[config.mk]
export PLATFORM = asap7
export DESIGN_NAME = pwm_multi_channel
export DESIGN_NICKNAME = d
export VERILOG_FILES = /design/src/rtl/pwm_multi_channel.sv
export SDC_FILE = /design/constraint.sdc
export NUM_CORES = 1
export LEC_CHECK = 0
export BUFFER_PORTS_ARGS = -buffer_cell BUFx2_ASAP7_75t_R
export CORE_MARGIN = 1.5
export CORE_UTILIZATION = 34
export CORNER = WC
export DETAILED_ROUTE_END_ITERATION = 10
export GPL_TIMING_DRIVEN = 0
export HOLD_SLACK_MARGIN = 12.0
export SLEW_MARGIN = 20
export SYNTH_ARGS = -nofsm -noshare
export SYNTH_HDL_FRONTEND = slang
export SYNTH_SLANG_ARGS = --single-unit
[constraint.sdc]
# times in ps, capacitances in fF
create_clock -name clk -period 580 [get_ports clk]
set_clock_uncertainty 5 [all_clocks]
set_input_delay 87 -clock clk [delete_from_list [all_inputs] [get_ports clk]]
set_output_delay 87 -clock clk [all_outputs]
set_load 1 [all_outputs]
[src/rtl/pwm_multi_channel.sv]
// Multi-channel PWM generator.
// One shared period counter feeds CHANNELS compare units. Each channel has its
// own duty and polarity. The counter runs edge-aligned (sawtooth) or
// center-aligned (triangle). New settings land in a shadow set and move to the
// active set only at a period boundary, or right away while disabled, so a
// running output never glitches mid-period.
module pwm_multi_channel #(
    parameter int unsigned WIDTH      = 8,
    parameter int unsigned CHANNELS   = 4,
    parameter int unsigned RST_PERIOD = 10,
    parameter int unsigned RST_DUTY   = 6
) (
    input  logic                      clk,
    input  logic                      reset_n,
    input  logic                      enable,
    input  logic                      load,
    input  logic [WIDTH-1:0]          period_in,
    input  logic [CHANNELS*WIDTH-1:0] duty_in,
    input  logic [CHANNELS-1:0]       pol_in,
    input  logic                      center_in,
    output logic [CHANNELS-1:0]       pwm_out,
    output logic                      period_tick,
    output logic                      update_pending
);

    localparam logic [WIDTH-1:0] RstPer  = WIDTH'(RST_PERIOD);
    localparam logic [WIDTH-1:0] RstDuty = WIDTH'(RST_DUTY);

    typedef enum logic {
        DirUp   = 1'b0,
        DirDown = 1'b1
    } dir_e;

    // Active set
    logic [WIDTH-1:0]                per_q, per_d;
    logic [CHANNELS-1:0][WIDTH-1:0]  duty_q, duty_d;
    logic [CHANNELS-1:0]             pol_q, pol_d;
    logic                            center_q, center_d;

    // Shadow set
    logic [WIDTH-1:0]                sh_per_q, sh_per_d;
    logic [CHANNELS-1:0][WIDTH-1:0]  sh_duty_q, sh_duty_d;
    logic [CHANNELS-1:0]             sh_pol_q, sh_pol_d;
    logic                            sh_center_q, sh_center_d;
    logic                            pending_q, pending_d;

    // Counter and registered outputs
    logic [WIDTH-1:0]                cnt_q, cnt_d;
    dir_e                            dir_q, dir_d;
    logic [CHANNELS-1:0]             pwm_q, pwm_d;
    logic                            tick_q, tick_d;

    logic [WIDTH-1:0]                per_m1;
    logic                            per_zero;
    logic                            at_top;
    logic                            boundary;
    logic                            apply;
    logic [CHANNELS-1:0]             raw;

    // Period boundary detection and the decision to commit new settings.
    always_comb begin
        per_m1   = per_q - WIDTH'(1);
        per_zero = (per_q == '0);
        at_top   = (cnt_q == per_m1);
        // With a zero period every cycle counts as a boundary so that a queued
        // update can still take effect; period_tick is masked separately.
        if (per_zero) begin
            boundary = 1'b1;
        end else if (center_q) begin
            boundary = (cnt_q == '0) && (dir_q == DirDown);
        end else begin
            boundary = at_top;
        end
        apply = (pending_q || load) && (!enable || boundary);
    end

    // Shadow capture, active-set commit (with load bypass) and pending flag.
    always_comb begin
        sh_per_d    = sh_per_q;
        sh_duty_d   = sh_duty_q;
        sh_pol_d    = sh_pol_q;
        sh_center_d = sh_center_q;
        per_d       = per_q;
        duty_d      = duty_q;
        pol_d       = pol_q;
        center_d    = center_q;
        pending_d   = pending_q;

        if (load) begin
            sh_per_d    = period_in;
            sh_duty_d   = duty_in;
            sh_pol_d    = pol_in;
            sh_center_d = center_in;
        end

        if (apply) begin
            // A load on the commit cycle wins over the older shadow contents.
            if (load) begin
                per_d    = period_in;
                duty_d   = duty_in;
                pol_d    = pol_in;
                center_d = center_in;
            end else begin
                per_d    = sh_per_q;
                duty_d   = sh_duty_q;
                pol_d    = sh_pol_q;
                center_d = sh_center_q;
            end
            pending_d = 1'b0;
        end else if (load) begin
            pending_d = 1'b1;
        end
    end

    // Next counter value and direction for edge and center alignment.
    always_comb begin
        cnt_d = cnt_q;
        dir_d = dir_q;
        if (!enable || per_zero || boundary) begin
            cnt_d = '0;
            dir_d = DirUp;
        end else if (!center_q) begin
            cnt_d = cnt_q + WIDTH'(1);
        end else if (dir_q == DirUp) begin
            // Dwell one extra cycle at the top while turning around.
            if (at_top) begin
                dir_d = DirDown;
            end else begin
                cnt_d = cnt_q + WIDTH'(1);
            end
        end else begin
            cnt_d = cnt_q - WIDTH'(1);
        end
    end

    // Per-channel compare, polarity and idle level; period tick generation.
    always_comb begin
        for (int i = 0; i < CHANNELS; i++) begin
            raw[i] = !per_zero && (cnt_q < duty_q[i]);
        end
        pwm_d  = enable ? (raw ^ pol_q) : pol_q;
        tick_d = enable && boundary && !per_zero;
    end

    // Counter state register.
    always_ff @(posedge clk or negedge reset_n) begin
        if (!reset_n) begin
            cnt_q <= '0;
            dir_q <= DirUp;
        end else begin
            cnt_q <= cnt_d;
            dir_q <= dir_d;
        end
    end

    // Active and shadow setting registers; reset discards any pending update.
    always_ff @(posedge clk or negedge reset_n) begin
        if (!reset_n) begin
            per_q       <= RstPer;
            duty_q      <= {CHANNELS{RstDuty}};
            pol_q       <= '0;
            center_q    <= 1'b0;
            sh_per_q    <= RstPer;
            sh_duty_q   <= {CHANNELS{RstDuty}};
            sh_pol_q    <= '0;
            sh_center_q <= 1'b0;
            pending_q   <= 1'b0;
        end else begin
            per_q       <= per_d;
            duty_q      <= duty_d;
            pol_q       <= pol_d;
            center_q    <= center_d;
            sh_per_q    <= sh_per_d;
            sh_duty_q   <= sh_duty_d;
            sh_pol_q    <= sh_pol_d;
            sh_center_q <= sh_center_d;
            pending_q   <= pending_d;
        end
    end

    // Registered outputs, one clock behind the counter.
    always_ff @(posedge clk or negedge reset_n) begin
        if (!reset_n) begin
            pwm_q  <= '0;
            tick_q <= 1'b0;
        end else begin
            pwm_q  <= pwm_d;
            tick_q <= tick_d;
        end
    end

    assign pwm_out        = pwm_q;
    assign period_tick    = tick_q;
    assign update_pending = pending_q;

endmodule

# ---- Word level (Yosys, flattened, before mapping)
# Index checks and enable logic that the tools add are counted.
dict set report word_totals {
  mem_count 0
  romBits 0
  reg_bits 105
  latch_bits 0
  ramBits 0
  word_cells 64
}
dict set report classes {
  reduce_logical 18
  magnitude_cmp 4
  n_div 0
  mux 17
  n_eq_ne 2
  addsub 3
  bitwise_logic 1
  multipliers 0
  n_shift 0
}
# op n
set ops {}
lappend ops {{8-bit two-way mux} 5}
lappend ops {{8-bit < comparator} 4}
lappend ops {{32-bit two-way mux} 1}
lappend ops {{8-bit logical NOT} 2}
lappend ops {{8-bit by 1-bit subtractor with 8-bit output (second input constant)} 2}
lappend ops {{1-bit two-way mux} 9}
lappend ops {{8-bit by 1-bit adder with 8-bit output (second input constant)} 1}
lappend ops {{8-bit equality test} 1}
lappend ops {{1-bit logical AND} 8}
lappend ops {{4-bit two-way mux} 2}
lappend ops {{1-bit logical OR} 4}
lappend ops {{4-bit by 3-bit inequality test with 1-bit output (second input constant)} 1}
lappend ops {{2-bit nonzero test} 2}
lappend ops {{4-bit XOR} 1}
lappend ops {{1-bit logical NOT} 2}

# ---- Depth between registers and ports, before layout
# Gate-level depths: netlist (run 1).
dict set report logic_depth {
  word_depth 7
  ltp_mapped 10
  ltp_nobuf 7
}

# ---- Worst setup path after synthesis (run 1)
# No wires, ideal clock.
dict set report synth_timing {
  path_kind {register to register}
  start {reg per_q[4]}
  end {reg per_q[0]}
  required_ps 541.0
  synth_period_minus_slack_ps 513.8
  n_path_buf 1
  slack_ps 66.2
  arrival_time_ps 474.8
  stages_incl_launch_ff 9
  path_cell_list {DFFASRHQNx1 > XNOR2x1 > OA211x2 > OA21x2 > OA211x2 > AO21x2 > NAND2x2 > BUFx6f > OA21x2}
}
dict set report synth_via {
  elab_chain_cells 6
  word_cells_on_any_way 7
  cone_classes {1 x add/sub; 1 x eq/ne; 2 x mux; 3 x reduce/logical}
}
# item line_no
set synth_lines {}
lappend synth_lines {{start: declaration} 35} ;# logic [WIDTH-1:0] per_q, per_d;
lappend synth_lines {{start signal: assignment} 159} ;# per_q <= RstPer;
lappend synth_lines {{start signal: assignment} 169} ;# per_q <= per_d;
lappend synth_lines {{8-bit by 1-bit subtractor with 8-bit output} 62} ;# per_m1 = per_q - WIDTH'(1);
lappend synth_lines {{8-bit equality test} 64} ;# at_top = (cnt_q == per_m1);
lappend synth_lines {{1-bit two-way mux} 69} ;# end else if (center_q) begin
lappend synth_lines {{1-bit two-way mux (*)} 67} ;# if (per_zero) begin
lappend synth_lines {{1-bit logical OR (*)} 74} ;# apply = (pending_q || load) && (!enable || boundary);
lappend synth_lines {{1-bit logical AND (*)} 74}
# Mark *: on every way between the ends. The rest lies on a longest branch, timed or not.
# A chain may end at the register's enable or synchronous reset.

# ---- Worst setup path in the final report (run 1)
dict set report layout_timing {
  start {reg per_q[2]}
  end {reg pol_q[3]}
}
dict set report layout_via {
  elab_chain_cells 6
  word_cells_on_any_way 7
  cone_classes {1 x add/sub; 1 x eq/ne; 2 x mux; 3 x reduce/logical}
}
# item line_no
set layout_lines {}
lappend layout_lines {{8-bit by 1-bit subtractor with 8-bit output} 62}
lappend layout_lines {{8-bit equality test} 64}
lappend layout_lines {{1-bit two-way mux} 69}
lappend layout_lines {{1-bit two-way mux (*)} 67}
lappend layout_lines {{1-bit logical OR (*)} 74}
lappend layout_lines {{1-bit logical AND (*)} 74}
lappend layout_lines {{end signal: assignment} 171} ;# pol_q <= pol_d;
lappend layout_lines {{end: declaration} 37} ;# logic [CHANNELS-1:0] pol_q, pol_d;
# Marks and branches as above.

==> results.toml, run 1 <==
[yosys]
ys_types = 34
synth-seq-area-share_pct = 50.0
synthTopCellsByArea = "DFFASRHQNx1 (50%), OA21x2 (13%), NAND2x1 (6.7%)"
synth_area_leader_cell = "DFFASRHQNx1"
synth_top_area_share_pct = 50.0
syn_inst = 522
synth_seq_cells = 105
yosysWarnings = 1
syn_area_um2 = 79.6
syn_area_per_cell_um2 = 0.152

[cells_and_area]
fillers = 1148
num_antenna_cells = 0
final_nets = 792
area_growth_pct = 22.5
stdcell_area_um2 = 97.5
drive_gt1_share_pct = 39.2

[detailed_routing]
drt_first_pass_iters = 4
drtIter0Drc = 103
wl_m2_um = 654
wl_m4_um = 100
num_vias = 5486
m3_length_um = 810
drc = 0
viasPerCell = 6.38
ant_nets = 0
wl_per_cell_um = 1.88
wl_um = 1620

[job]
cap_violations = 0

[power]
seq_power_share_pct = 48.8
power.density_nw_per_um2 = 3720
p_switching_uw = 110
p_comb_share_pct = 26.2
clkPwrFrac_pct = 24.9
leakage_nw = 918
internal_power_uw = 251
power.share.switching_pct = 30.4
peakVddDrop_v = 0.00112

[grt]
track_usage_pct = 5.85
grt_pass1_wl_um = 2570
grt_max_degree = 43
grt_overflow = 0
grt_pass1_vias = 5123

[setup_path]
startpoint = "per_q[2]"
cp-start-kind = "register"
cp.arrival_ps = 633
r2r_start = "per_q[2]"
critPathMaxFanout = 10
cp-end-kind = "register"
critPathRequiredTime_ps = 645
critPathKind = "reg -> reg"

[placement]
place_congestion = 0.556
port_buffers = 54
placed_area_um2 = 92.1
hpwl_um = 1210

[floorplan]
initial_core_util_pct = 34.4
dieArea_um2 = 335
die_x_um = 18.3
fp.dieH_um = 18.3
num_rows = 56
core_area_um2 = 231
io-pin-count = 55

[timing]
finalCritPeriodShare_pct = 97.9
final.min_clock_period_ps = 568
rsz0062_at_grt = "no"
report.final.slew_viol_count = 0
hold_viol = 0
worst_slew_pin_slew_ps = 196
fmax_ghz = 1.76
setup_viol = 0
maxSlewHeadroom_pct = 38.9
finalSetupTns_ps = 0

[cts]
cts_root_buf = "BUFx4"
cts_sinks = 105
cts_tree = "done"
clk_pin_slew_ps = 46
cts_max_level = 3
cts_buffers = 9
clockBufferDepth = 2
clk_latency_ps = 98

[run_status]
status = "complete, no violations"

[hold_path]
hp-start = "duty_in[31]"
hold_class = "in -> reg"
==> metrics by stage <==
stage | std cells | utilization (%) | worst slack [ps] | hold slack, ps | total power, mW
2_1_floorplan | 626 | - | 66.2 | 39.2 | 0.252
3_3_place_gp | 792 | 39.5 | 2.49 | 90.0 | 0.270
3_5_place_dp | 794 | 39.9 | 1.78 | 88.4 | 0.272
4_1_cts | 837 | 41.5 | 8.53 | 12.0 | 0.363
5_1_grt | 860 | 42.2 | 3.07 | 12.4 | 0.375
6_report | 860 | 42.2 | 12.1 | 19.0 | 0.362
==> cells in the final DEF, fill, tap and decap left out, drive strengths merged <==
cell type,count
OA21,98
OAI21,6
NAND3,1
AOI21,4
OR3,5
XNOR2,20
AND5,3
AO21,56
NOR2,9
AND2,7
OR4,2
AND3,9
AO221,8
NAND2,62
DFFASRHQN,105
AO32,1
OA211,4
AOI22,4
TIEHI,105
XOR2,1
AO22,5
NOR3,1
INV,70
BUF,147
MAJ,9
AND4,4
OR2,2
==> metal layers <==
metal | share of wire [%] | global-route usage, % | vias up
M7 | 0 | 0 | -
M2 | 40 | 13.8 | 3108
M5 | 3.0 | 1.86 | 0
M3 | 50 | 11.6 | 265
M4 | 6.2 | 1.33 | 44
M1 | - | - | 2069
M6 | 0 | 0 | 0
==> cell families after synthesis <==
logic type               count (synthesis)  synth area share (%)
other                                    1                0.0550
adder cells (fa/ha/maj)                  9                  1.48
buffers and inverters                   95                  8.08
flip-flops                             105                  50.0
XOR/XNOR                                21                  4.29
AO/OA/AOI/OAI                          186                  24.0
AND/OR/NAND/NOR                        105                  12.1
==> timing repair <==
item,CTS,global route
endpoints found under the hold margin,52,20
gates resized for setup,1,0
endpoints found under the setup margin,40,33
hold buffers,27,20
setup buffers,0,3
==> cells in the mapped netlist <==
library cell    n
DFFASRHQNx1   105
OA21x2         98
INVx1          66
NAND2x1        61
AO21x1         55
BUFx2          17
XNOR2x2        17
AND3x1          9
MAJx2           9
AO221x1         8
NOR2x1          8
AND2x2          7
BUFx6f          6
OAI21x1         6
AO22x1          5
BUFx12f         5
OR3x1           5
AND4x1          4
AOI21x1         4
AOI22x1         4
OA211x2         4
AND5x1          3
XNOR2x1         3
OR2x2           2
OR4x1           2
AO21x2          1
AO32x1          1
BUFx4f          1
NAND2x2         1
NAND3x1         1
NOR2x2          1
NOR3x1          1
TIEHIx1         1
XOR2x2          1
==> power groups by stage <==
stage / clock (mW) / combinational [mW] / sequential (mW)
2_1_floorplan: 0 / 0.0719 / 0.180
3_3_place_gp: 0 / 0.0881 / 0.182
3_5_place_dp: 0 / 0.0903 / 0.182
4_1_cts: 0.0923 / 0.0931 / 0.177
5_1_grt: 0.0968 / 0.101 / 0.178
6_report: 0.0904 / 0.0950 / 0.177
==> worst paths after layout <==
kind                                       to  slack, ps  cells past startpoint
worst max-delay path                 pol_q[3]         12                      8
worst max register to register       pol_q[3]         12                      8
max in group asynchronous       sh_duty_q[26]        390                      4
worst min register to register    sh_pol_q[3]         90                      2
min in group asynchronous       sh_duty_q[17]         38                      4
worst min-delay path            sh_duty_q[31]         19                      2
==> registers in the layout, indices dropped and copies added (netlist names) <==
name	count
update_pending	1
pwm_out	4
center_q	1
period_tick	1
dir_q	1
cnt_q	8
sh_center_q	1
sh_pol_q	4
per_q	8
duty_q	32
sh_per_q	8
sh_duty_q	32
pol_q	4
==> cell type report <==
cell class	instances	area, um2	area share (%)
sequential	105	39.8	40.8
timing repair buffer	106	8.43	8.64
tap	112	3.27	3.35
clock inverter	4	0.306	0.314
tie	105	4.59	4.71
multi-input combinational	321	33.3	34.1
clock buffer	12	1.37	1.41
buffer	29	3.54	3.63
inverter	66	2.90	2.98
==> critical path, stage by stage, from the launching register on <==
cell and delay (ps):
DFFASRHQNx1 126, AND5x1 74, XNOR2x2 56, OA21x2 28
OA211x2 53, AO21x2 50, NAND2x2 56, BUFx6f 53
OA21x2 34
No activity file was read; power rests on OpenSTA's default activity.
==> inputs of run 2 (changes only) <==
--- a/config.mk
+++ b/config.mk
@@ -7,11 +7,12 @@
 export LEC_CHECK = 0
 export BUFFER_PORTS_ARGS = -buffer_cell BUFx2_ASAP7_75t_R
 export CORE_MARGIN = 1.5
-export CORE_UTILIZATION = 34
+export CORE_UTILIZATION = 52
 export CORNER = WC
 export DETAILED_ROUTE_END_ITERATION = 10
 export GPL_TIMING_DRIVEN = 0
 export HOLD_SLACK_MARGIN = 12.0
+export PLACE_DENSITY = 0.73
 export SLEW_MARGIN = 20
 export SYNTH_ARGS = -nofsm -noshare
 export SYNTH_HDL_FRONTEND = slang
==> run 2 against run 1 <==
Against the previous run: worst hold slack got worse by 0.81 ps; core utilization increased by 22 points; maximum frequency grew 0.64%; total power up 1.1%; critical path depth stayed put; highest routed layer unchanged.
==> results.toml, run 2 (synthesized netlist as in run 1, its figures left out) <==
[timing]
rsz0062_at_grt = "no"
maxSlewHeadroom_pct = 49.8
finalSetupTns_ps = 0
hold_viol = 0
final.min_clock_period_ps = 564
worst_slew_pin_slew_ps = 161
setup_ws_ps = 15.7
finalCritPeriodShare_pct = 97.3
whs_ps = 18.2
report.final.slew_viol_count = 0
setup_viol = 0
fmax_ghz = 1.77

[job]
cap_violations = 0

[placement]
place_congestion = 0.578
hpwl_um = 1140
placed_area_um2 = 91.6
port_buffers = 54
place_ws_ps = 2.97
dpl.cell_count = 772

[cells_and_area]
final_cell_mix = "BUFx2 (115), DFFASRHQNx1 (105), TIEHIx1 (105)"
fin_cells = 831
area_growth_pct = 21.5
reg.largest.list = "duty_q x32, sh_duty_q x32"
final_nets = 786
fillers = 796
final_common_cell = "BUFx2"
drive_gt1_share_pct = 38.6
final_util_pct = 64.6
num_antenna_cells = 0
stdcell_area_um2 = 96.7

[setup_path]
critPathRequiredTime_ps = 643
slowest_delay_ps = 123
reg2regPathDepth = 8
path_cells = "AND5x1 > XNOR2x2 > OA21x2 > OA211x2 > AO21x2 > NAND2x2 > BUFx6f > OA21x2"
path_common_cell = "OA21x2"
critPathKind = "reg -> reg"
cpMaxStageDelayCell = "DFFASRHQNx1"
cp.arrival_ps = 628
critPathMaxFanout = 10
cp-end-kind = "register"
cp-start-kind = "register"

[detailed_routing]
highest_layer = "M5"
ant_nets = 0
wl_m4_um = 136
wl_um = 1560
m3_length_um = 766
drtIter0Drc = 125
wl_per_cell_um = 1.87
viasPerCell = 6.59
drt_first_pass_iters = 3
drc = 0
num_vias = 5473
wl_m2_um = 594

[hold_path]
worst_hold_path.num_cells = 2
hold_class = "in -> reg"

[floorplan]
die_x_um = 15.4
num_rows = 45
core_area_um2 = 150
io-pin-count = 55
initial_core_util_pct = 53.2
dieArea_um2 = 236
fp.dieH_um = 15.4

[grt]
grt_pass1_wl_um = 2470
grt_pass1_vias = 5049
grt_overflow = 0
track_usage_pct = 8.23
grt_max_degree = 44

[cts]
clk_pin_slew_ps = 43
cts_max_level = 3
clk_latency_ps = 97
cts_buffers = 9
clockBufferDepth = 2
cts_root_buf = "BUFx4"
cts_tree = "done"
cts_sinks = 105

[power]
power.density_nw_per_um2 = 3790
leakage_nw = 918
peakVddDrop_v = 0.00121
power_uw = 366

[run_status]
status = "complete, no violations"
## run 2: area by class of cell
class                           count  area, um2  area share, %
Sequential cell                   105       39.8           41.2
Multi-Input combinational cell    321       33.3           34.4
Timing Repair Buffer              100       8.09           8.37
Tie cell                          105       4.59           4.75
Buffer                             29       3.54           3.67
Inverter                           66       2.90           3.00
Tap cell                           90       2.62           2.72
Clock buffer                       14       1.72           1.78
Clock inverter                      1     0.0875         0.0905
## run 2: what timing repair did
| item | in CTS | in global routing |
|---|---|---|
| endpoints found under the hold margin | 22 | 37 |
| setup buffers | 0 | 3 |
| gates resized for setup | 1 | 0 |
| endpoints found under the setup margin | 37 | 24 |
| hold buffers | 4 | 37 |
## run 2: metal layers
metal / vias to the layer above / GRT usage, %
M1: 2055 / -
M2: 3049 / 18.8
M3: 326 / 16.6
M4: 43 / 2.27
M5: 0 / 2.66
M6: 0 / 0
M7: - / 0
## run 2: critical path: cells and delay by family, from the launching register on
kind	cells	cell delay (ps)
xor+xnor	1	55
flops	1	123
buf+inv	1	52
simple gates	2	129
compound gates	4	167
## run 2: report_power, final
part / switching, mW / internal [mW] / total (mW)
Sequential: 0.0120 / 0.165 / 0.177
Clock: 0.0513 / 0.0431 / 0.0945
Combinational: 0.0436 / 0.0502 / 0.0945
Total: 0.107 / 0.258 / 0.366
## run 2: worst paths after layout
check | end | startpoint | slack [ps]
worst max-delay path | duty_q[30] | per_q[2] | 16
worst min-delay path | sh_duty_q[28] | duty_in[28] | 18
worst max register to register | duty_q[30] | per_q[2] | 16
worst min register to register | sh_duty_q[17] | sh_duty_q[17] | 90
max in group asynchronous | sh_duty_q[18] | reset_n | 433
min in group asynchronous | duty_q[22] | reset_n | 28
==> inputs of run 3 (changes only) <==
--- a/config.mk
+++ b/config.mk
@@ -6,6 +6,7 @@
 export NUM_CORES = 1
 export LEC_CHECK = 0
 export BUFFER_PORTS_ARGS = -buffer_cell BUFx2_ASAP7_75t_R
+export CORE_ASPECT_RATIO = 1.1
 export CORE_MARGIN = 1.5
 export CORE_UTILIZATION = 52
 export CORNER = WC
==> run 3 against run 2 <==
Against the previous run: via count grew 0.22%; setup slack lost 2.5 ps; final area grew 0.32%; routed wire length grew 2.1%; critical path type unchanged; largest cell class unchanged; largest power group unchanged; sequential cell count is the same.
==> results.toml, run 3 (synthesized netlist as in run 1, its figures left out) <==
[run_status]
status = "complete, no violations"

[grt]
grt_max_degree = 42
grt_pass1_wl_um = 2550
grt_overflow = 0
grt_pass1_vias = 5125
track_usage_pct = 8.37

[detailed_routing]
m3_length_um = 849
wl_um = 1590
drc = 0
ant_nets = 0
wl_m2_um = 559
drt_first_pass_iters = 4
wl_m4_um = 114
wl_per_cell_um = 1.89
num_vias = 5485
viasPerCell = 6.52
drtIter0Drc = 109

[power]
p_switching_uw = 108
clkPwrFrac_pct = 26.1
leakage_nw = 916
seq_power_share_pct = 48.2
internal_power_uw = 259
p_comb_share_pct = 25.7
power.share.switching_pct = 29.2
power.density_nw_per_um2 = 3790
peakVddDrop_v = 0.00122

[timing]
fmax_ghz = 1.76
hold_viol = 0
setup_viol = 0
maxSlewHeadroom_pct = 45.2
final.min_clock_period_ps = 567
whs_ps = 20.5
report.final.slew_viol_count = 0
finalSetupTns_ps = 0
finalCritPeriodShare_pct = 97.7
worst_slew_pin_slew_ps = 175
rsz0062_at_grt = "no"

[placement]
port_buffers = 54
hpwl_um = 1170
place_congestion = 0.538

[cells_and_area]
final_nets = 791
num_antenna_cells = 0
area_growth_pct = 21.9
final_cell_mix = "BUFx2 (121), DFFASRHQNx1 (105), TIEHIx1 (105)"
final_common_cell = "BUFx2"
drive_gt1_share_pct = 39.1
reg.largest.list = "duty_q x32, sh_duty_q x32"

[setup_path]
critPathKind = "reg -> reg"
cp-end-kind = "register"
cp-start-kind = "register"
reg2regPathDepth = 8
critPathRequiredTime_ps = 643
critPathMaxFanout = 10
cp.arrival_ps = 630

[cts]
cts_buffers = 9
clk_latency_ps = 97
cts_tree = "done"
cts_max_level = 3
cts_sinks = 105
clockBufferDepth = 2
clk_pin_slew_ps = 43
cts_root_buf = "BUFx4"

[floorplan]
die_x_um = 14.8
core_area_um2 = 149
io-pin-count = 55
dieArea_um2 = 236
initial_core_util_pct = 53.3
fp.dieH_um = 16.0
num_rows = 47

[hold_path]
worst_hold_path.num_cells = 2
hold_class = "in -> reg"

[job]
cap_violations = 0
==> run 3: changes by cell type in the layout (fill, tap and decap cells not counted) <==
cell | before | now
BUFx24 | 2 | 0
INVx4 | 1 | 0
INVx3 | 0 | 1
BUFx16f | 0 | 2
BUFx2 | 115 | 121
==> run 3: power by group through the flow <==
stage          Clock, mW  Sequential (mW)  Combinational [mW]
6_report          0.0960            0.177              0.0945
2_1_floorplan          0            0.180              0.0719
3_5_place_dp           0            0.182              0.0896
3_3_place_gp           0            0.182              0.0872
5_1_grt            0.102            0.179              0.0995
4_1_cts           0.0966            0.178              0.0907
==> run 3: cell type report <==
cell class / count / area [um2]
fillers: 780 / 52.4
plain buffers: 29 / 3.54
repair buffers: 105 / 8.22
flip-flops and latches: 105 / 39.8
well taps: 94 / 2.74
multi-input cells: 321 / 33.3
inverters: 66 / 2.90
clock inverters: 1 / 0.0729
clock buffers: 15 / 1.79
tie cells: 105 / 4.59
==> run 3: final timing paths <==
path | from | endpoint | slack [ps]
worst max-delay path | per_q[4] | duty_q[23] | 13
worst min-delay path | load | sh_per_q[0] | 20
worst max register to register | per_q[4] | duty_q[23] | 13
worst min register to register | sh_duty_q[3] | sh_duty_q[3] | 90
max in group asynchronous | reset_n | duty_q[17] | 364
min in group asynchronous | reset_n | sh_per_q[3] | 36
==> run 3: per-layer routing <==
layer | share of wire [%] | up-vias | global-route usage (%)
M1 | - | 2067 | -
M2 | 35 | 3081 | 18.3
M3 | 53 | 289 | 17.5
M4 | 7.2 | 48 | 1.85
M5 | 4.0 | 0 | 3.05
M6 | 0 | 0 | 0
M7 | 0 | - | 0
==> run 3: through the flow <==
step | setup slack, ps | cell area [um2] | total power, mW | instances | utilization, %
CTS | 16.8 | 93.9 | 0.365 | 799 | 62.9
global placement | 7.77 | 90.8 | 0.269 | 774 | 60.8
global route | 5.03 | 97.0 | 0.380 | 841 | 64.9
floorplan | 66.2 | 84.1 | 0.252 | 626 | -
finish | 13.1 | 97.0 | 0.368 | 841 | 64.9
detailed placement | 5.10 | 91.5 | 0.271 | 776 | 61.3
==> run 3: repair_timing <==
action | 4_1_cts | 5_1_grt
hold buffers | 7 | 42
setup buffers | 0 | 0
gates resized for setup | 1 | 0
endpoints found under the setup margin | 30 | 0
endpoints found under the hold margin | 29 | 42
==> run 3: critical path, stage by stage, from the launching register on <==
cell and delay [ps]:
DFFASRHQNx1 128, XNOR2x1 53, OA211x2 64, OA21x2 40, OA211x2 53, AO21x2 50, NAND2x2 54, BUFx6f 52
OA21x2 34
